--- src/rtl/count_event_pkg.sv ---
// Shared types and widths for the count event FIFO (optional timestamp: COUNT_EVENT_TIMESTAMP_EN).
// Latency: n/a (types, constants and a pure classification function).
// Backpressure: n/a.
package count_event_pkg;

  localparam int TYPE_W = 3;
  localparam int CNT_W  = 4;
  localparam int TS_W   = 8;

`ifdef COUNT_EVENT_TIMESTAMP_EN
  localparam int EV_W = TS_W + TYPE_W + CNT_W;
`else
  localparam int EV_W = TYPE_W + CNT_W;
`endif

  typedef enum logic [TYPE_W-1:0] {
    EV_STEP_UP   = 3'b000,
    EV_STEP_DOWN = 3'b001,
    EV_WRAP_UP   = 3'b010,
    EV_WRAP_DOWN = 3'b011,
    EV_JUMP      = 3'b100
  } ev_type_e;

  // Wrap cases are tested first so that 15->0 is never reported as a plain step.
  function automatic ev_type_e classify(input logic [CNT_W-1:0] prev,
                                        input logic [CNT_W-1:0] cur);
    ev_type_e t;
    if (prev == 4'hF && cur == 4'h0)
      t = EV_WRAP_UP;
    else if (prev == 4'h0 && cur == 4'hF)
      t = EV_WRAP_DOWN;
    else if (cur == prev + 4'h1)
      t = EV_STEP_UP;
    else if (cur == prev - 4'h1)
      t = EV_STEP_DOWN;
    else
      t = EV_JUMP;
    return t;
  endfunction

endpackage

--- src/rtl/count_event_fifo_event_fifo.sv ---
// Generic synchronous FIFO holding classified counter events.
// Latency: a push is visible at the head one cycle later; no write-to-read bypass.
// Backpressure: push on full is accepted only with a same-edge pop; pop on empty is ignored.
module event_fifo #(
  parameter int WIDTH = 7,
  parameter int DEPTH = 8
) (
  input  logic                     clk,
  input  logic                     reset,
  input  logic                     push,
  input  logic [WIDTH-1:0]         push_data,
  input  logic                     pop,
  output logic [WIDTH-1:0]         pop_data,
  output logic                     full,
  output logic                     empty,
  output logic [$clog2(DEPTH):0]   level
);

  localparam int AW = $clog2(DEPTH);
  localparam int LW = AW + 1;

  logic [WIDTH-1:0] mem [DEPTH];
  logic [AW-1:0]    rd_ptr;
  logic [AW-1:0]    wr_ptr;
  logic             do_push;
  logic             do_pop;

  assign empty    = (level == '0);
  assign full     = (level == LW'(DEPTH));
  assign do_pop   = pop && !empty;
  // A full FIFO still takes a push when the head leaves on the same edge.
  assign do_push  = push && (!full || do_pop);
  // Idle head reads as zero so the output is defined after reset.
  assign pop_data = empty ? '0 : mem[rd_ptr];

  // Storage write; contents need no reset since level gates visibility.
  always_ff @(posedge clk) begin
    if (do_push)
      mem[wr_ptr] <= push_data;
  end

  // Pointers wrap naturally at DEPTH (power of two); level tracks pushes minus pops.
  always_ff @(posedge clk) begin
    if (reset) begin
      rd_ptr <= '0;
      wr_ptr <= '0;
      level  <= '0;
    end else begin
      if (do_push)
        wr_ptr <= wr_ptr + AW'(1);
      if (do_pop)
        rd_ptr <= rd_ptr + AW'(1);
      case ({do_push, do_pop})
        2'b10:   level <= level + LW'(1);
        2'b01:   level <= level - LW'(1);
        default: level <= level;
      endcase
    end
  end

endmodule

--- src/rtl/count_event_fifo.sv ---
// Detects and classifies changes of an upstream 4-bit counter and queues them (timestamp: COUNT_EVENT_TIMESTAMP_EN).
// Latency: event enters the FIFO on the edge it is seen; ev_valid rises the next cycle if empty.
// Backpressure: ev_valid/ev_ready; when full without a pop the new event is dropped and overflow sticks.
module count_event_fifo
  import count_event_pkg::*;
#(
  parameter int DEPTH = 8
) (
  input  logic                   clk,
  input  logic                   reset,
  input  logic [3:0]             count,
  output logic                   ev_valid,
  input  logic                   ev_ready,
  output logic [EV_W-1:0]        ev_data,
  output logic [$clog2(DEPTH):0] ev_level,
  output logic                   overflow
);

  logic [CNT_W-1:0] prev_cnt;
  logic             prev_vld;
  logic             ev_det;
  ev_type_e         ev_type;
  logic [EV_W-1:0]  push_data;
  logic             fifo_full;
  logic             fifo_empty;
  logic             pop_ok;

  // Previous-count history; prev_vld masks the first cycle after reset.
  always_ff @(posedge clk) begin
    if (reset) begin
      prev_cnt <= '0;
      prev_vld <= 1'b0;
    end else begin
      prev_cnt <= count;
      prev_vld <= 1'b1;
    end
  end

  assign ev_det  = prev_vld && (count != prev_cnt);
  assign ev_type = classify(prev_cnt, count);
  assign pop_ok  = ev_ready && !fifo_empty;

`ifdef COUNT_EVENT_TIMESTAMP_EN
  logic [TS_W-1:0] ts_cnt;
  logic [TS_W-1:0] ts_next;

  // The stored stamp counts the detecting edge itself, so events N cycles apart read N.
  assign ts_next = (ts_cnt == '1) ? ts_cnt : ts_cnt + TS_W'(1);

  // Cycles since the last event, saturating; restarts on every detected event.
  always_ff @(posedge clk) begin
    if (reset)
      ts_cnt <= '0;
    else if (ev_det)
      ts_cnt <= '0;
    else
      ts_cnt <= ts_next;
  end

  assign push_data = {ts_next, ev_type, count};
`else
  assign push_data = {ev_type, count};
`endif

  // Sticky drop flag: an event arrived on a full FIFO with no pop to make room.
  always_ff @(posedge clk) begin
    if (reset)
      overflow <= 1'b0;
    else if (ev_det && fifo_full && !pop_ok)
      overflow <= 1'b1;
  end

  event_fifo #(
    .WIDTH (EV_W),
    .DEPTH (DEPTH)
  ) u_fifo (
    .clk       (clk),
    .reset     (reset),
    .push      (ev_det),
    .push_data (push_data),
    .pop       (ev_ready),
    .pop_data  (ev_data),
    .full      (fifo_full),
    .empty     (fifo_empty),
    .level     (ev_level)
  );

  assign ev_valid = !fifo_empty;

endmodule

--- config.mk ---
export PLATFORM = ihp-sg13g2
export DESIGN_NAME = count_event_fifo
export DESIGN_NICKNAME = d
export VERILOG_FILES = /design/src/rtl/count_event_pkg.sv /design/src/rtl/count_event_fifo_event_fifo.sv /design/src/rtl/count_event_fifo.sv
export SDC_FILE = /design/constraint.sdc
export NUM_CORES = 1
export LEC_CHECK = 0
export ABC_AREA = 1
export BUFFER_PORTS_ARGS = -buffer_cell sg13g2_buf_2
export CORE_ASPECT_RATIO = 1.1
export CORE_MARGIN = 22
export CORE_UTILIZATION = 53
export CTS_BUF_LIST = sg13g2_buf_4
export DETAILED_ROUTE_END_ITERATION = 16
export PLACE_DENSITY = 0.73
export SLEW_MARGIN = 20
export SYNTH_ARGS = -nofsm -noshare
export SYNTH_HDL_FRONTEND = slang
export SYNTH_HIERARCHICAL = 1
export SYNTH_SLANG_ARGS = --single-unit
--- constraint.sdc ---
create_clock -name clk -period 1.95 [get_ports clk]
set_input_delay 0.2925 -clock clk [delete_from_list [all_inputs] [get_ports clk]]
set_output_delay 0.2925 -clock clk [all_outputs]
set_load 0.01 [all_outputs]
== Word level (Yosys, flattened, before mapping) ==
Memories as Yosys holds them, arrays and structs flattened. A register that Yosys moved wholly into a read port is not among the register bits.
Index checks and enable logic that the tools add are counted.
W data, S select, Z words.
Word-level totals
  bits in registers: 16
  bits in latches: 0
  bits in writable memories: 56
  ROM bits: 0
  input port bits: 7
  output and inout port bits: 13
  word-level logic and storage cells: 47
  memories: 1
Operators by class
  add/sub/neg operators: 6
  $mul: 0
  div/mod/pow operators: 0
  magnitude comparators: 0
  equality and inequality tests: 8
  shift operators: 0
  muxes and demuxes: 11
  bitwise gates (word level): 0
  reductions and logical operators: 15
Memory list
  u_fifo.mem: words 8, bits a word 7, read ports 1, clocked after memory_dff 1, wr ports 1, RTL line count_event_fifo_event_fifo.sv:22  | logic [WIDTH-1:0] mem [DEPTH];
Operators with widths (number)
  $mux W3: 6
  $eq A4 B4 Y1 const B: 3
  $logic_not A4 Y1: 3
  $add A4 B1 Y4 const B: 2
  $eq A4 B4 Y1: 2
  $pmux W4 S2: 1
  $sub A4 B1 Y4 const B: 2
  $logic_and A1 B1 Y1: 7
  $mux W7: 1
  $add A3 B1 Y3 const B: 2
  $ne A4 B4 Y1: 1
  $logic_not A1 Y1: 3
  $mux W1: 3
  $eq A2 B1 Y1 const B: 1
  $eq A2 B2 Y1 const B: 1
  $reduce_bool A2 Y1: 1
  $logic_or A1 B1 Y1: 1

== Depth between registers and ports, before layout ==
Gate-level depths: netlist of run 1.
  word-level depth: 7
  mapped depth: 14
  mapped depth without buffers: 14

== By module ==
The synthesis of run 1 kept the hierarchy.
By module, submodules not included
  event_fifo: instances 1, cells an instance 401, area an instance 6201.4 um2, seq. area each 3380.2 um2
  count_event_fifo: instances 1, cells an instance 55, area an instance 731.2 um2, seq. area each 293.9 um2

== Least setup slack after synthesis of run 1 ==
No wires, ideal clock.
  kind: input to register
  from: input port count[3]
  to: memory u_fifo.mem[3][5]
  setup time: 0.127 ns
  arrival: 1.242 ns
  data required time: 1.823 ns
  slack: 0.581 ns
  cell stages on the path: 11
  path buffers: 1
  cell sequence: xor2_1 > nor2_1 > nand2_1 > and2_1 > inv_1 > a21oi_2 > nand2_2 > nor2_2 > nand2_2 > buf_8 > o21ai_1
Between the ends
  cells in the longest elaborated chain, start to end: 5
  elaborated cells between the ends (all ways): 13
  those cells by class: 3 x eq/ne; 5 x mux; 5 x reduce/logical
Ends and longest elaborated chain
  start: declaration: RTL line count_event_fifo.sv:11  | input logic [3:0] count,
  $ne A4 B4 Y1: RTL line count_event_fifo.sv:39  | assign ev_det = prev_vld && (count != prev_cnt);
  $logic_and A1 B1 Y1: RTL line count_event_fifo.sv:39
  named net ev_det: RTL line count_event_fifo.sv:21  | logic ev_det;
  $logic_and A1 B1 Y1: RTL line count_event_fifo_event_fifo.sv:32  | assign do_push = push && (!full || do_pop);
  $mux W1: RTL line count_event_fifo_event_fifo.sv:38  | if (do_push)
  $mux W1 (implied by the code): RTL line count_event_fifo_event_fifo.sv:39  | mem[wr_ptr] <= push_data;
  end: declaration: RTL line count_event_fifo_event_fifo.sv:22
The timed path passes the listed nets, and every way through them passes these cells.

==> reports/results.ini, run 1 <==
[status]
status=complete, but fails checks
violations=max-fanout violations

[sta]
fmax_mhz=573
drv_slew=0
finalSetupTns_ns=0
fin_crit_sh_pct=89.5
final-hold-violation-count=0
drv_fanout=1
setup_violations=0
worstMarginPinSlew_ns=0.268
period_minus_slack_ns=1.75
skew_ns=0.00786
maxSlewHeadroom_pct=89.3
whs_ns=0.175
rsz0062_at_grt=false

[layout]
syn2layout_area_growth_pct=13.8
multi_input_area_um2=2570
drive_above_1_share_pct=9.08
antenna_cells=0
nNetsFinal=588
fill_cells=703
seqCellArea_um2=3670
final_core_util_pct=61.8

[power]
ir_drop_mv=7.44
p_per_area_nw_per_um2=489
leakage_nw=333

[floorplanning]
ios=20
fp.coreArea_um2=12800
fp.dieW_um=153
die_h_um=164
nWellTaps=0
die_area_um2=25100
start_util_pct=54.3
rows=31

[global_routing]
grt_pass1_vias=3099
grt_max_degree=17
grtUsagemetal3_pct=9.31
grtUsagemetal4_pct=0.0563
busiest_layer=Metal2
antenna_found_initial=0
grt_use_metal2_pct=17.6
grt_first_pass_wirelength_um=18400
globalRouteOverflowTotal=0
grtUsageTotal_pct=6.45

[critical_path]
start_kind=flip-flop
critical_path_required_ns=1.66
crit_fanout=7
worstSetupEndpointType=primary output
critical_path.top_delay_family=buffers and inverters
crit_arrival_ns=1.45
path_cells=buf_1, buf_1, buf_1, a21oi_1, a22oi_1, a221oi_1, buf_2
critPathKind=reg -> out
critical_path_buf_inv_count=4
crit_top_cell=buf_1
cpPeakStageDelay_ns=0.21
slowest_stage=dfrbpq_1

[place]
place_hpwl_um=8960
gp_congestion=0.477
io_buffers=19

[logic_synthesis]
yosysWarnings=4
synth.avg_cell_area_um2=15.2
synth_top_area_share_pct=53.0
synth_area_um2=6930
synth-seq-area-share_pct=53.0
synth_top_area_cell=dfrbpq_1
synth.most_common_cell=nand2_1
synthCells=456
yosysUniqueCellTypes=28
synth_common_cells=89 x nand2_1, 78 x inv_1, 75 x dfrbpq_1
synth_top_cells_by_area=dfrbpq_1 53%, nand2_1 9.3%, o21ai_1 9.0%
ys_seq_elements=75
ys.flop_type=dfrbpq_1

[clock_tree]
cts_setup_buffers=0
clkLatencyLatePin_ns=0.29
cts.clk_slew.worst_paths_ns=0.04
htreeDepth=4
cts_hold_buffers=0
cts-root-buf=buf_4
ctsResizeCount=0
cts_buffers=17
clkSinkCount=75
clockBufferDepth=2
tritoncts=built

[routing]
wl_metal4_um=387
vias=3177
dr.pass1.iters=4
routed_wl_um=11300
ant_nets=0
wl_per_cell_um=19.3
wl_metal2_um=6270
viasPerCell=5.44
drc=0
wl_metal3_um=4590
first_iter_violations=138

[worst_hold_path]
hp-class=in -> reg

[run]
cap_violations=0

==> flip-flops by register name, summed over array words and instances (netlist names), named ones only <==
register	flops
prev_cnt	4
u_fifo/wr_ptr	3
u_fifo/rd_ptr	3
u_fifo/mem	56
overflow	1
u_fifo/level	4
prev_vld	1
==> per-layer routing <==
layer | share of wire, % | up-vias
Metal5 | 0 | -
Metal4 | 3.4 | 0
Metal3 | 41 | 74
Metal2 | 56 | 1399
Metal1 | - | 1704
==> worst register-to-register path: stages (launching register included) <==
cell and delay [ns]:
dfrbpq_1 0.21, xor2_1 0.19, nor2_1 0.07, nand2_1 0.06
and2_1 0.09, inv_1 0.05, a21oi_2 0.12, nand2_2 0.13
nor3_2 0.21, buf_1 0.22, nand2_1 0.08, o21ai_1 0.05
==> cell usage in the layout, fill, tap and decap left out, types with 17 or more instances in the layout <==
cell type | netlist | final
inv_1 | 78 | 83
dfrbpq_1 | 75 | 75
o21ai_1 | 69 | 69
buf_4 | 1 | 17
a21oi_1 | 42 | 42
buf_1 | 9 | 30
nand2_1 | 89 | 89
nor2_1 | 23 | 23
tiehi | 2 | 75
buf_2 | 0 | 20
==> cell type report <==
cell class              count  share of cell area, %
tie cells                  75                   6.90
clock inverters             5                  0.345
inverters                  78                   5.38
flip-flops and latches     75                   46.6
clock buffers              17                   3.13
repair buffers             50                   5.06
multi-input cells         284                   32.6
==> cell families (layout without fill, tap and decap cells) <==
family	Yosys count	count (layout)	share of synthesized area [%]
simple gates	145	145	17.1
flops	75	75	53.0
other cells	2	75	0.209
compound gates	127	127	17.5
xor+xnor	12	12	2.51
buf+inv	95	150	9.66
==> power breakdown <==
group / switching (mW) / total [mW] / internal, mW
Clock: 0.342 / 0.667 / 0.325
Combinational: 0.414 / 0.674 / 0.260
Sequential: 0.0930 / 2.51 / 2.42
Total: 0.850 / 3.85 / 3.01
==> through the flow <==
step | instance area (um2) | setup WS (ns) | cells | power (mW)
2_1_floorplan | 7460 | 0.581 | 529 | 2.98
3_3_place_gp | 7620 | 0.184 | 562 | 3.19
3_5_place_dp | 7620 | 0.121 | 562 | 3.22
4_1_cts | 7890 | 0.192 | 584 | 3.88
5_1_grt | 7890 | 0.0854 | 584 | 4.03
6_report | 7890 | 0.204 | 584 | 3.85
==> worst paths after layout <==
check,from,endpoint,slack [ns],cells after the start
worst min register to register,u_fifo/mem[3][4],u_fifo/mem[3][4],0.29,2
worst min-delay path,reset,overflow,0.18,2
worst max-delay path,flip-flop,ev_data[4],0.20,7
worst max register to register,prev_cnt[3],u_fifo/mem[1][6],0.35,11
Note: power is estimated with default switching activity, not from simulation.
==> run 2: changes to the inputs <==
--- a/config.mk
+++ b/config.mk
@@ -7,12 +7,14 @@
 export LEC_CHECK = 0
 export ABC_AREA = 1
 export BUFFER_PORTS_ARGS = -buffer_cell sg13g2_buf_2
+export CELL_PAD_IN_SITES_DETAIL_PLACEMENT = 1
+export CELL_PAD_IN_SITES_GLOBAL_PLACEMENT = 2
 export CORE_ASPECT_RATIO = 1.1
 export CORE_MARGIN = 22
-export CORE_UTILIZATION = 53
+export CORE_UTILIZATION = 44
 export CTS_BUF_LIST = sg13g2_buf_4
 export DETAILED_ROUTE_END_ITERATION = 16
-export PLACE_DENSITY = 0.73
+export PLACE_DENSITY_LB_ADDON = 0.1
 export SLEW_MARGIN = 20
 export SYNTH_ARGS = -nofsm -noshare
 export SYNTH_HDL_FRONTEND = slang
==> reports/results.ini, run 2 (synthesized netlist as in run 1, its figures left out) <==
[status]
status=complete, but fails checks
violations=max-fanout violations

[sta]
setup_violations=0  ; unchanged
fin_crit_sh_pct=90.1  ; +0.51 points
worstMarginPinSlew_ns=0.278  ; +0.00951 ns
maxSlewHeadroom_pct=88.9  ; -0.38 points
drv_fanout=1  ; unchanged
skew_ns=0.0105  ; +0.00263 ns
finalSetupTns_ns=0  ; unchanged
fmax_mhz=569  ; -0.56%
drv_slew=0  ; unchanged
final-hold-violation-count=0  ; unchanged
rsz0062_at_grt=false
period_minus_slack_ns=1.76  ; +0.00986 ns

[power]
p_comb_share_pct=18.0  ; +0.5 points
p_sw_uw=895  ; +5.4%
power.internal_mw=3.01  ; +0.15%
leakage_nw=433  ; +30%
p_clk_share_pct=17.7  ; +0.4 points
p_per_area_nw_per_um2=494  ; +1.1%
power.total_mw=3.91  ; +1.3%
swShare_pct=22.9  ; +0.89 points
p_seq_share_pct=64.3  ; -0.9 points
ir_drop_mv=5.63  ; -24%

[clock_tree]
cts-root-buf=buf_4
ctsResizeCount=0  ; unchanged
cts_setup_buffers=0  ; unchanged
cts_hold_buffers=0  ; unchanged
clockBufferDepth=2  ; unchanged
clkLatencyLatePin_ns=0.29  ; about the same
cts.clk_slew.worst_paths_ns=0.04  ; about the same
cts_buffers=17  ; unchanged
htreeDepth=4  ; unchanged
clkSinkCount=75  ; unchanged
tritoncts=built

[layout]
regMostFlops=u_fifo/mem
nNetsFinal=588  ; unchanged
drive_above_1_share_pct=9.42  ; +0.34 points
layout_common_cells=89 x nand2_1, 83 x inv_1, 75 x dfrbpq_1, 75 x tiehi, 69 x o21ai_1
syn2layout_area_growth_pct=14.1
largest_register_ffs=56  ; unchanged
seqCellArea_um2=3670  ; unchanged
final_common_cell=nand2_1
multi_input_area_um2=2570  ; unchanged
largestRegisters=u_fifo/mem: 56 flops, prev_cnt: 4 flops, u_fifo/level: 4 flops
antenna_cells=0  ; unchanged
fill_cells=1120  ; +59%

[global_routing]
grt_pass1_vias=3328  ; +7.4%
grt_first_pass_wirelength_um=21000  ; +14%
globalRouteOverflowTotal=0  ; unchanged
antenna_found_initial=0  ; unchanged
grt_max_degree=17  ; unchanged
grtUsageTotal_pct=6.51  ; +0.061 points

[floorplanning]
rows=34  ; +9.7%
ios=20  ; unchanged
fp.dieW_um=164  ; +6.9%
start_util_pct=45.1  ; -9.2 points
die_area_um2=28800  ; +15%
fp.coreArea_um2=15400  ; +20%
die_h_um=176  ; +7.1%
nWellTaps=0  ; unchanged

[routing]
wl_per_cell_um=22.5  ; +17%
vias=3150  ; -0.85%
first_iter_violations=102  ; -26%
wl_metal3_um=5680  ; +24%
drc=0  ; unchanged
ant_nets=0  ; unchanged
dr.pass1.iters=4  ; unchanged
routed_wl_um=13100  ; +17%
wl_metal4_um=108  ; -72%
top_layer_used=Metal4
wl_metal2_um=7360  ; +17%
viasPerCell=5.39  ; -0.85%

[place]
gp_congestion=0.475  ; -0.36%
io_buffers=19  ; unchanged
place_hpwl_um=10200  ; +14%

[critical_path]
start_kind=flip-flop
critPathKind=reg -> out
crit_arrival_ns=1.46  ; about the same
worstSetupEndpointType=primary output
critical_path_required_ns=1.66  ; about the same
slowest_stage=dfrbpq_1
crit_fanout=8  ; +1
cpPeakStageDelay_ns=0.24  ; +0.03 ns
path_cells=buf_2, buf_1, buf_1, a21oi_1, o21ai_1, a221oi_1, buf_2

[worst_hold_path]
hp-class=in -> reg

[run]
cap_violations=0  ; unchanged

==> run 2: cell types whose count changed in the layout (fill, tap and decap cells not counted) <==
cell / change
buf_1: -2
buf_8: +1
buf_2: +1
==> run 2: critical path: cells and delay by family, from the launching register on <==
family / cells / cell delay [ns]
AO/OA/AOI/OAI: 3 / 0.35
buffers and inverters: 4 / 0.58
flip-flops: 1 / 0.24
==> run 2: layer usage <==
metal   vias up  global-route usage (%)
Metal2     1420                    16.6
Metal1     1704                       -
Metal3       26                    10.2
Metal4        0                       0
Metal5        -                       0
==> run 2: area by class of cell <==
cell class	count	share of cell area [%]
tie cells	75	6.88
repair buffers	50	5.28
flip-flops and latches	75	46.5
clock buffers	17	3.12
clock inverters	5	0.344
multi-input cells	284	32.6
inverters	78	5.37
==> run 2: through the flow <==
stage	area, um2	utilization [%]	hold WS [ns]	cells	worst slack [ns]
after global placement	7640	49.7	0.275	562	0.218
after CTS	7910	51.5	0.155	584	0.151
final	7910	51.5	0.171	584	0.194
after floorplan	7460	-	0.257	529	0.581
after detailed placement	7640	49.7	0.285	562	0.136
after global routing	7910	51.5	0.156	584	0.0429
==> run 2: worst paths after layout <==
path / cells past startpoint / to / startpoint / slack, ns
worst max-delay path: 7 / ev_data[5] / flip-flop / 0.19
worst min-delay path: 2 / prev_vld / reset / 0.17
worst max register to register: 11 / u_fifo/mem[3][4] / prev_cnt[3] / 0.33
worst min register to register: 2 / u_fifo/mem[3][0] / u_fifo/mem[3][0] / 0.30
==> run 2: power groups by stage <==
stage / registers, mW / logic (mW) / clock network, mW
after floorplan: 2.51 / 0.468 / 0
after global placement: 2.53 / 0.687 / 0
after detailed placement: 2.54 / 0.705 / 0
after CTS: 2.52 / 0.710 / 0.717
after global routing: 2.53 / 0.799 / 0.772
final: 2.51 / 0.701 / 0.691
==> run 3: changes to the inputs <==
--- a/config.mk
+++ b/config.mk
@@ -5,14 +5,12 @@
 export SDC_FILE = /design/constraint.sdc
 export NUM_CORES = 1
 export LEC_CHECK = 0
-export ABC_AREA = 1
 export BUFFER_PORTS_ARGS = -buffer_cell sg13g2_buf_2
 export CELL_PAD_IN_SITES_DETAIL_PLACEMENT = 1
 export CELL_PAD_IN_SITES_GLOBAL_PLACEMENT = 2
 export CORE_ASPECT_RATIO = 1.1
 export CORE_MARGIN = 22
-export CORE_UTILIZATION = 44
-export CTS_BUF_LIST = sg13g2_buf_4
+export CORE_UTILIZATION = 47
 export DETAILED_ROUTE_END_ITERATION = 16
 export PLACE_DENSITY_LB_ADDON = 0.1
 export SLEW_MARGIN = 20
==> reports/results.ini, run 3 <==
[status]
status=complete, but fails checks
violations=max-fanout violations

[critical_path]
critical_path.top_delay_family=buffers and inverters
crit_arrival_ns=1.42  ; -0.04 ns
crit_top_cell=buf_1
critical_path_required_ns=1.66  ; about the same
crit_fanout=8  ; unchanged
worstSetupEndpointType=primary output
critPathKind=reg -> out
cpPeakStageDelay_ns=0.28  ; +0.04 ns
start_kind=flip-flop
critical_path_buf_inv_count=3  ; -1
path_cells=buf_1, buf_1, o21ai_1, a221oi_1, buf_2
slowest_stage=dfrbpq_1

[power]
ir_drop_mv=3.10  ; -45%
p_sw_uw=666  ; -26%
p_per_area_nw_per_um2=465  ; -5.7%
power.total_mw=3.78  ; -3.2%
p_comb_share_pct=9.7  ; -8.3 points
swShare_pct=17.6  ; -5.3 points
power.internal_mw=3.11  ; +3.4%
leakage_nw=383  ; -11%
p_clk_share_pct=27.7  ; +10 points
p_seq_share_pct=62.6  ; -1.7 points

[logic_synthesis]
yosysWarnings=4  ; unchanged
synthCells=355  ; -22%
synth_top_area_cell=dfrbpq_1
synth-seq-area-share_pct=53.0  ; about the same
ys.flop_type=dfrbpq_1
synth.avg_cell_area_um2=19.5  ; +28%
yosysUniqueCellTypes=32  ; +14%
synth_top_area_share_pct=53.0  ; about the same
synth_top_cells_by_area=dfrbpq_1 53%, mux2_1 15%, nand2b_1 4.3%
ys_seq_elements=75  ; unchanged
synth.most_common_cell=dfrbpq_1
synth_area_um2=6930  ; about the same
synth_common_cells=75 x dfrbpq_1, 58 x mux2_1, 33 x nand2b_1

[sta]
period_minus_slack_ns=1.71  ; -0.0423 ns
setup_violations=0  ; unchanged
worstMarginPinSlew_ns=0.520  ; +0.242 ns
fin_crit_sh_pct=87.9  ; -2.2 points
layout_setup_ws_ns=0.236  ; +0.0423 ns
maxSlewHeadroom_pct=79.3  ; -9.7 points
fmax_mhz=584  ; +2.5%
finalSetupTns_ns=0  ; unchanged
final-hold-violation-count=0  ; unchanged
rsz0062_at_grt=false
drv_fanout=1  ; unchanged
drv_slew=0  ; unchanged
skew_ns=0.00452  ; -0.00598 ns

[worst_hold_path]
hp-class=in -> reg

[global_routing]
grt_max_degree=17  ; unchanged
grt_pass1_vias=3153  ; -5.3%
antenna_found_initial=0  ; unchanged
globalRouteOverflowTotal=0  ; unchanged
grt_first_pass_wirelength_um=21100  ; +0.55%
grtUsageTotal_pct=6.93  ; +0.42 points

[run]
cap_violations=0  ; unchanged

[clock_tree]
cts_buffers=17  ; unchanged
tritoncts=built
cts_hold_buffers=0  ; unchanged
cts-root-buf=buf_4
cts.clk_slew.worst_paths_ns=0.03  ; about the same
clockBufferDepth=2  ; unchanged
cts_setup_buffers=0  ; unchanged
clkSinkCount=75  ; unchanged
ctsResizeCount=0  ; unchanged
htreeDepth=4  ; unchanged
clkLatencyLatePin_ns=0.34  ; +0.05 ns

[routing]
viasPerCell=5.84  ; +8.2%
first_iter_violations=134  ; +31%
wl_metal3_um=5290  ; -6.8%
dr.pass1.iters=4  ; unchanged
wl_metal2_um=7440  ; +1.1%
wl_per_cell_um=26.5  ; +18%
wl_metal4_um=148  ; +37%
vias=2836  ; -10%
ant_nets=0  ; unchanged
drc=0  ; unchanged
routed_wl_um=12900  ; -2.0%

[floorplanning]
nWellTaps=0  ; unchanged
rows=33  ; -2.9%
start_util_pct=48.2  ; +3.1 points
die_h_um=171  ; -2.5%
die_area_um2=27400  ; -4.8%
fp.coreArea_um2=14400  ; -6.4%
fp.dieW_um=160  ; -2.4%
ios=20  ; unchanged

[layout]
nNetsFinal=490  ; -17%
fill_cells=946  ; -16%
regMostFlops=u_fifo/mem
largestRegisters=u_fifo/mem: 56 flops, prev_cnt: 4 flops, u_fifo/level: 4 flops
stdcell_count=486  ; -17%
largest_register_ffs=56  ; unchanged
layout_common_cells=75 x dfrbpq_1, 75 x tiehi, 58 x mux2_1, 34 x buf_1, 33 x nand2b_1
syn2layout_area_growth_pct=17.2
antenna_cells=0  ; unchanged
drive_above_1_share_pct=9.88  ; +0.46 points
stdcell_area_um2=8120  ; +2.7%

[place]
place_area_um2=7700  ; +0.86%
gp_congestion=0.498  ; +4.9%
io_buffers=19  ; unchanged
dp_cells=464  ; -17%
place_hpwl_um=9580  ; -5.9%
pre_cts_ws_ns=0.151  ; +0.0153 ns

run 3: cell types whose count changed in the layout (fill, tap and decap cells not counted), moves of 6 or more:
cell      delta
a21oi_1     -31
a22oi_1      -6
buf_1        +6
buf_4       -16
buf_8       +15
inv_1       -70
mux2_1      +58
nand2_1     -70
nand2b_1    +31
nand3_1     +12
nand4_1     +14
nor2_1      -13
nor2b_1     +15
o21ai_1     -43
run 3: worst paths after layout:
check	end	cells past startpoint	from	slack (ns)
max reg2reg	u_fifo/mem[3][3]	8	prev_cnt[2]	0.29
min	u_fifo/level[1]	2	reset	0.10
max	ev_data[4]	5	flip-flop	0.24
min reg2reg	overflow	2	overflow	0.30
run 3: cell families (layout without fill, tap and decap cells):
logic type | after synthesis | count (layout) | synth area share, %
multiplexers | 58 | 58 | 15.2
other | 2 | 75 | 0.210
XOR/XNOR | 8 | 8 | 1.68
AO/OA/AOI/OAI | 49 | 49 | 7.28
buffers and inverters | 28 | 86 | 3.56
AND/OR/NAND/NOR | 135 | 135 | 19.0
flip-flops | 75 | 75 | 53.0
run 3: cell type report:
class	count	area, um2	area share [%]
Inverter	8	43.5	0.536
Multi-Input combinational cell	250	2990	36.8
Clock inverter	5	27.2	0.335
Tie cell	75	544	6.70
Clock buffer	17	392	4.83
Sequential cell	75	3670	45.3
Timing Repair Buffer	56	446	5.50
run 3: power by group through the flow:
stage                     Sequential, mW  Combinational [mW]  Clock [mW]
after floorplan                     2.36               0.277           0
after global placement              2.38               0.358           0
after detailed placement            2.39               0.366           0
after CTS                           2.37               0.369        1.07
after global routing                2.38               0.414        1.14
final                               2.36               0.367        1.05
run 3: stage by stage:
step,utilization [%],hold slack [ns]
2_1_floorplan,-,0.277
3_3_place_gp,53.6,0.283
3_5_place_dp,53.6,0.299
4_1_cts,56.5,0.0907
5_1_grt,56.5,0.0717
6_report,56.5,0.102
run 3: layer usage:
| layer | vias up | share of wire, % | GRT usage (%) |
|---|---|---|---|
| Metal5 | - | 0 | 0 |
| Metal4 | 0 | 1.1 | 0.137 |
| Metal3 | 29 | 41 | 9.92 |
| Metal2 | 1296 | 58 | 18.9 |
| Metal1 | 1511 | - | - |
run 3: worst reg2reg max path: cells and delay by family (launching register included):
kind / cells / stage delay [ns]
simple gates: 4 / 0.53
mux: 1 / 0.22
buf+inv: 2 / 0.40
xor+xnor: 1 / 0.18
flops: 1 / 0.22
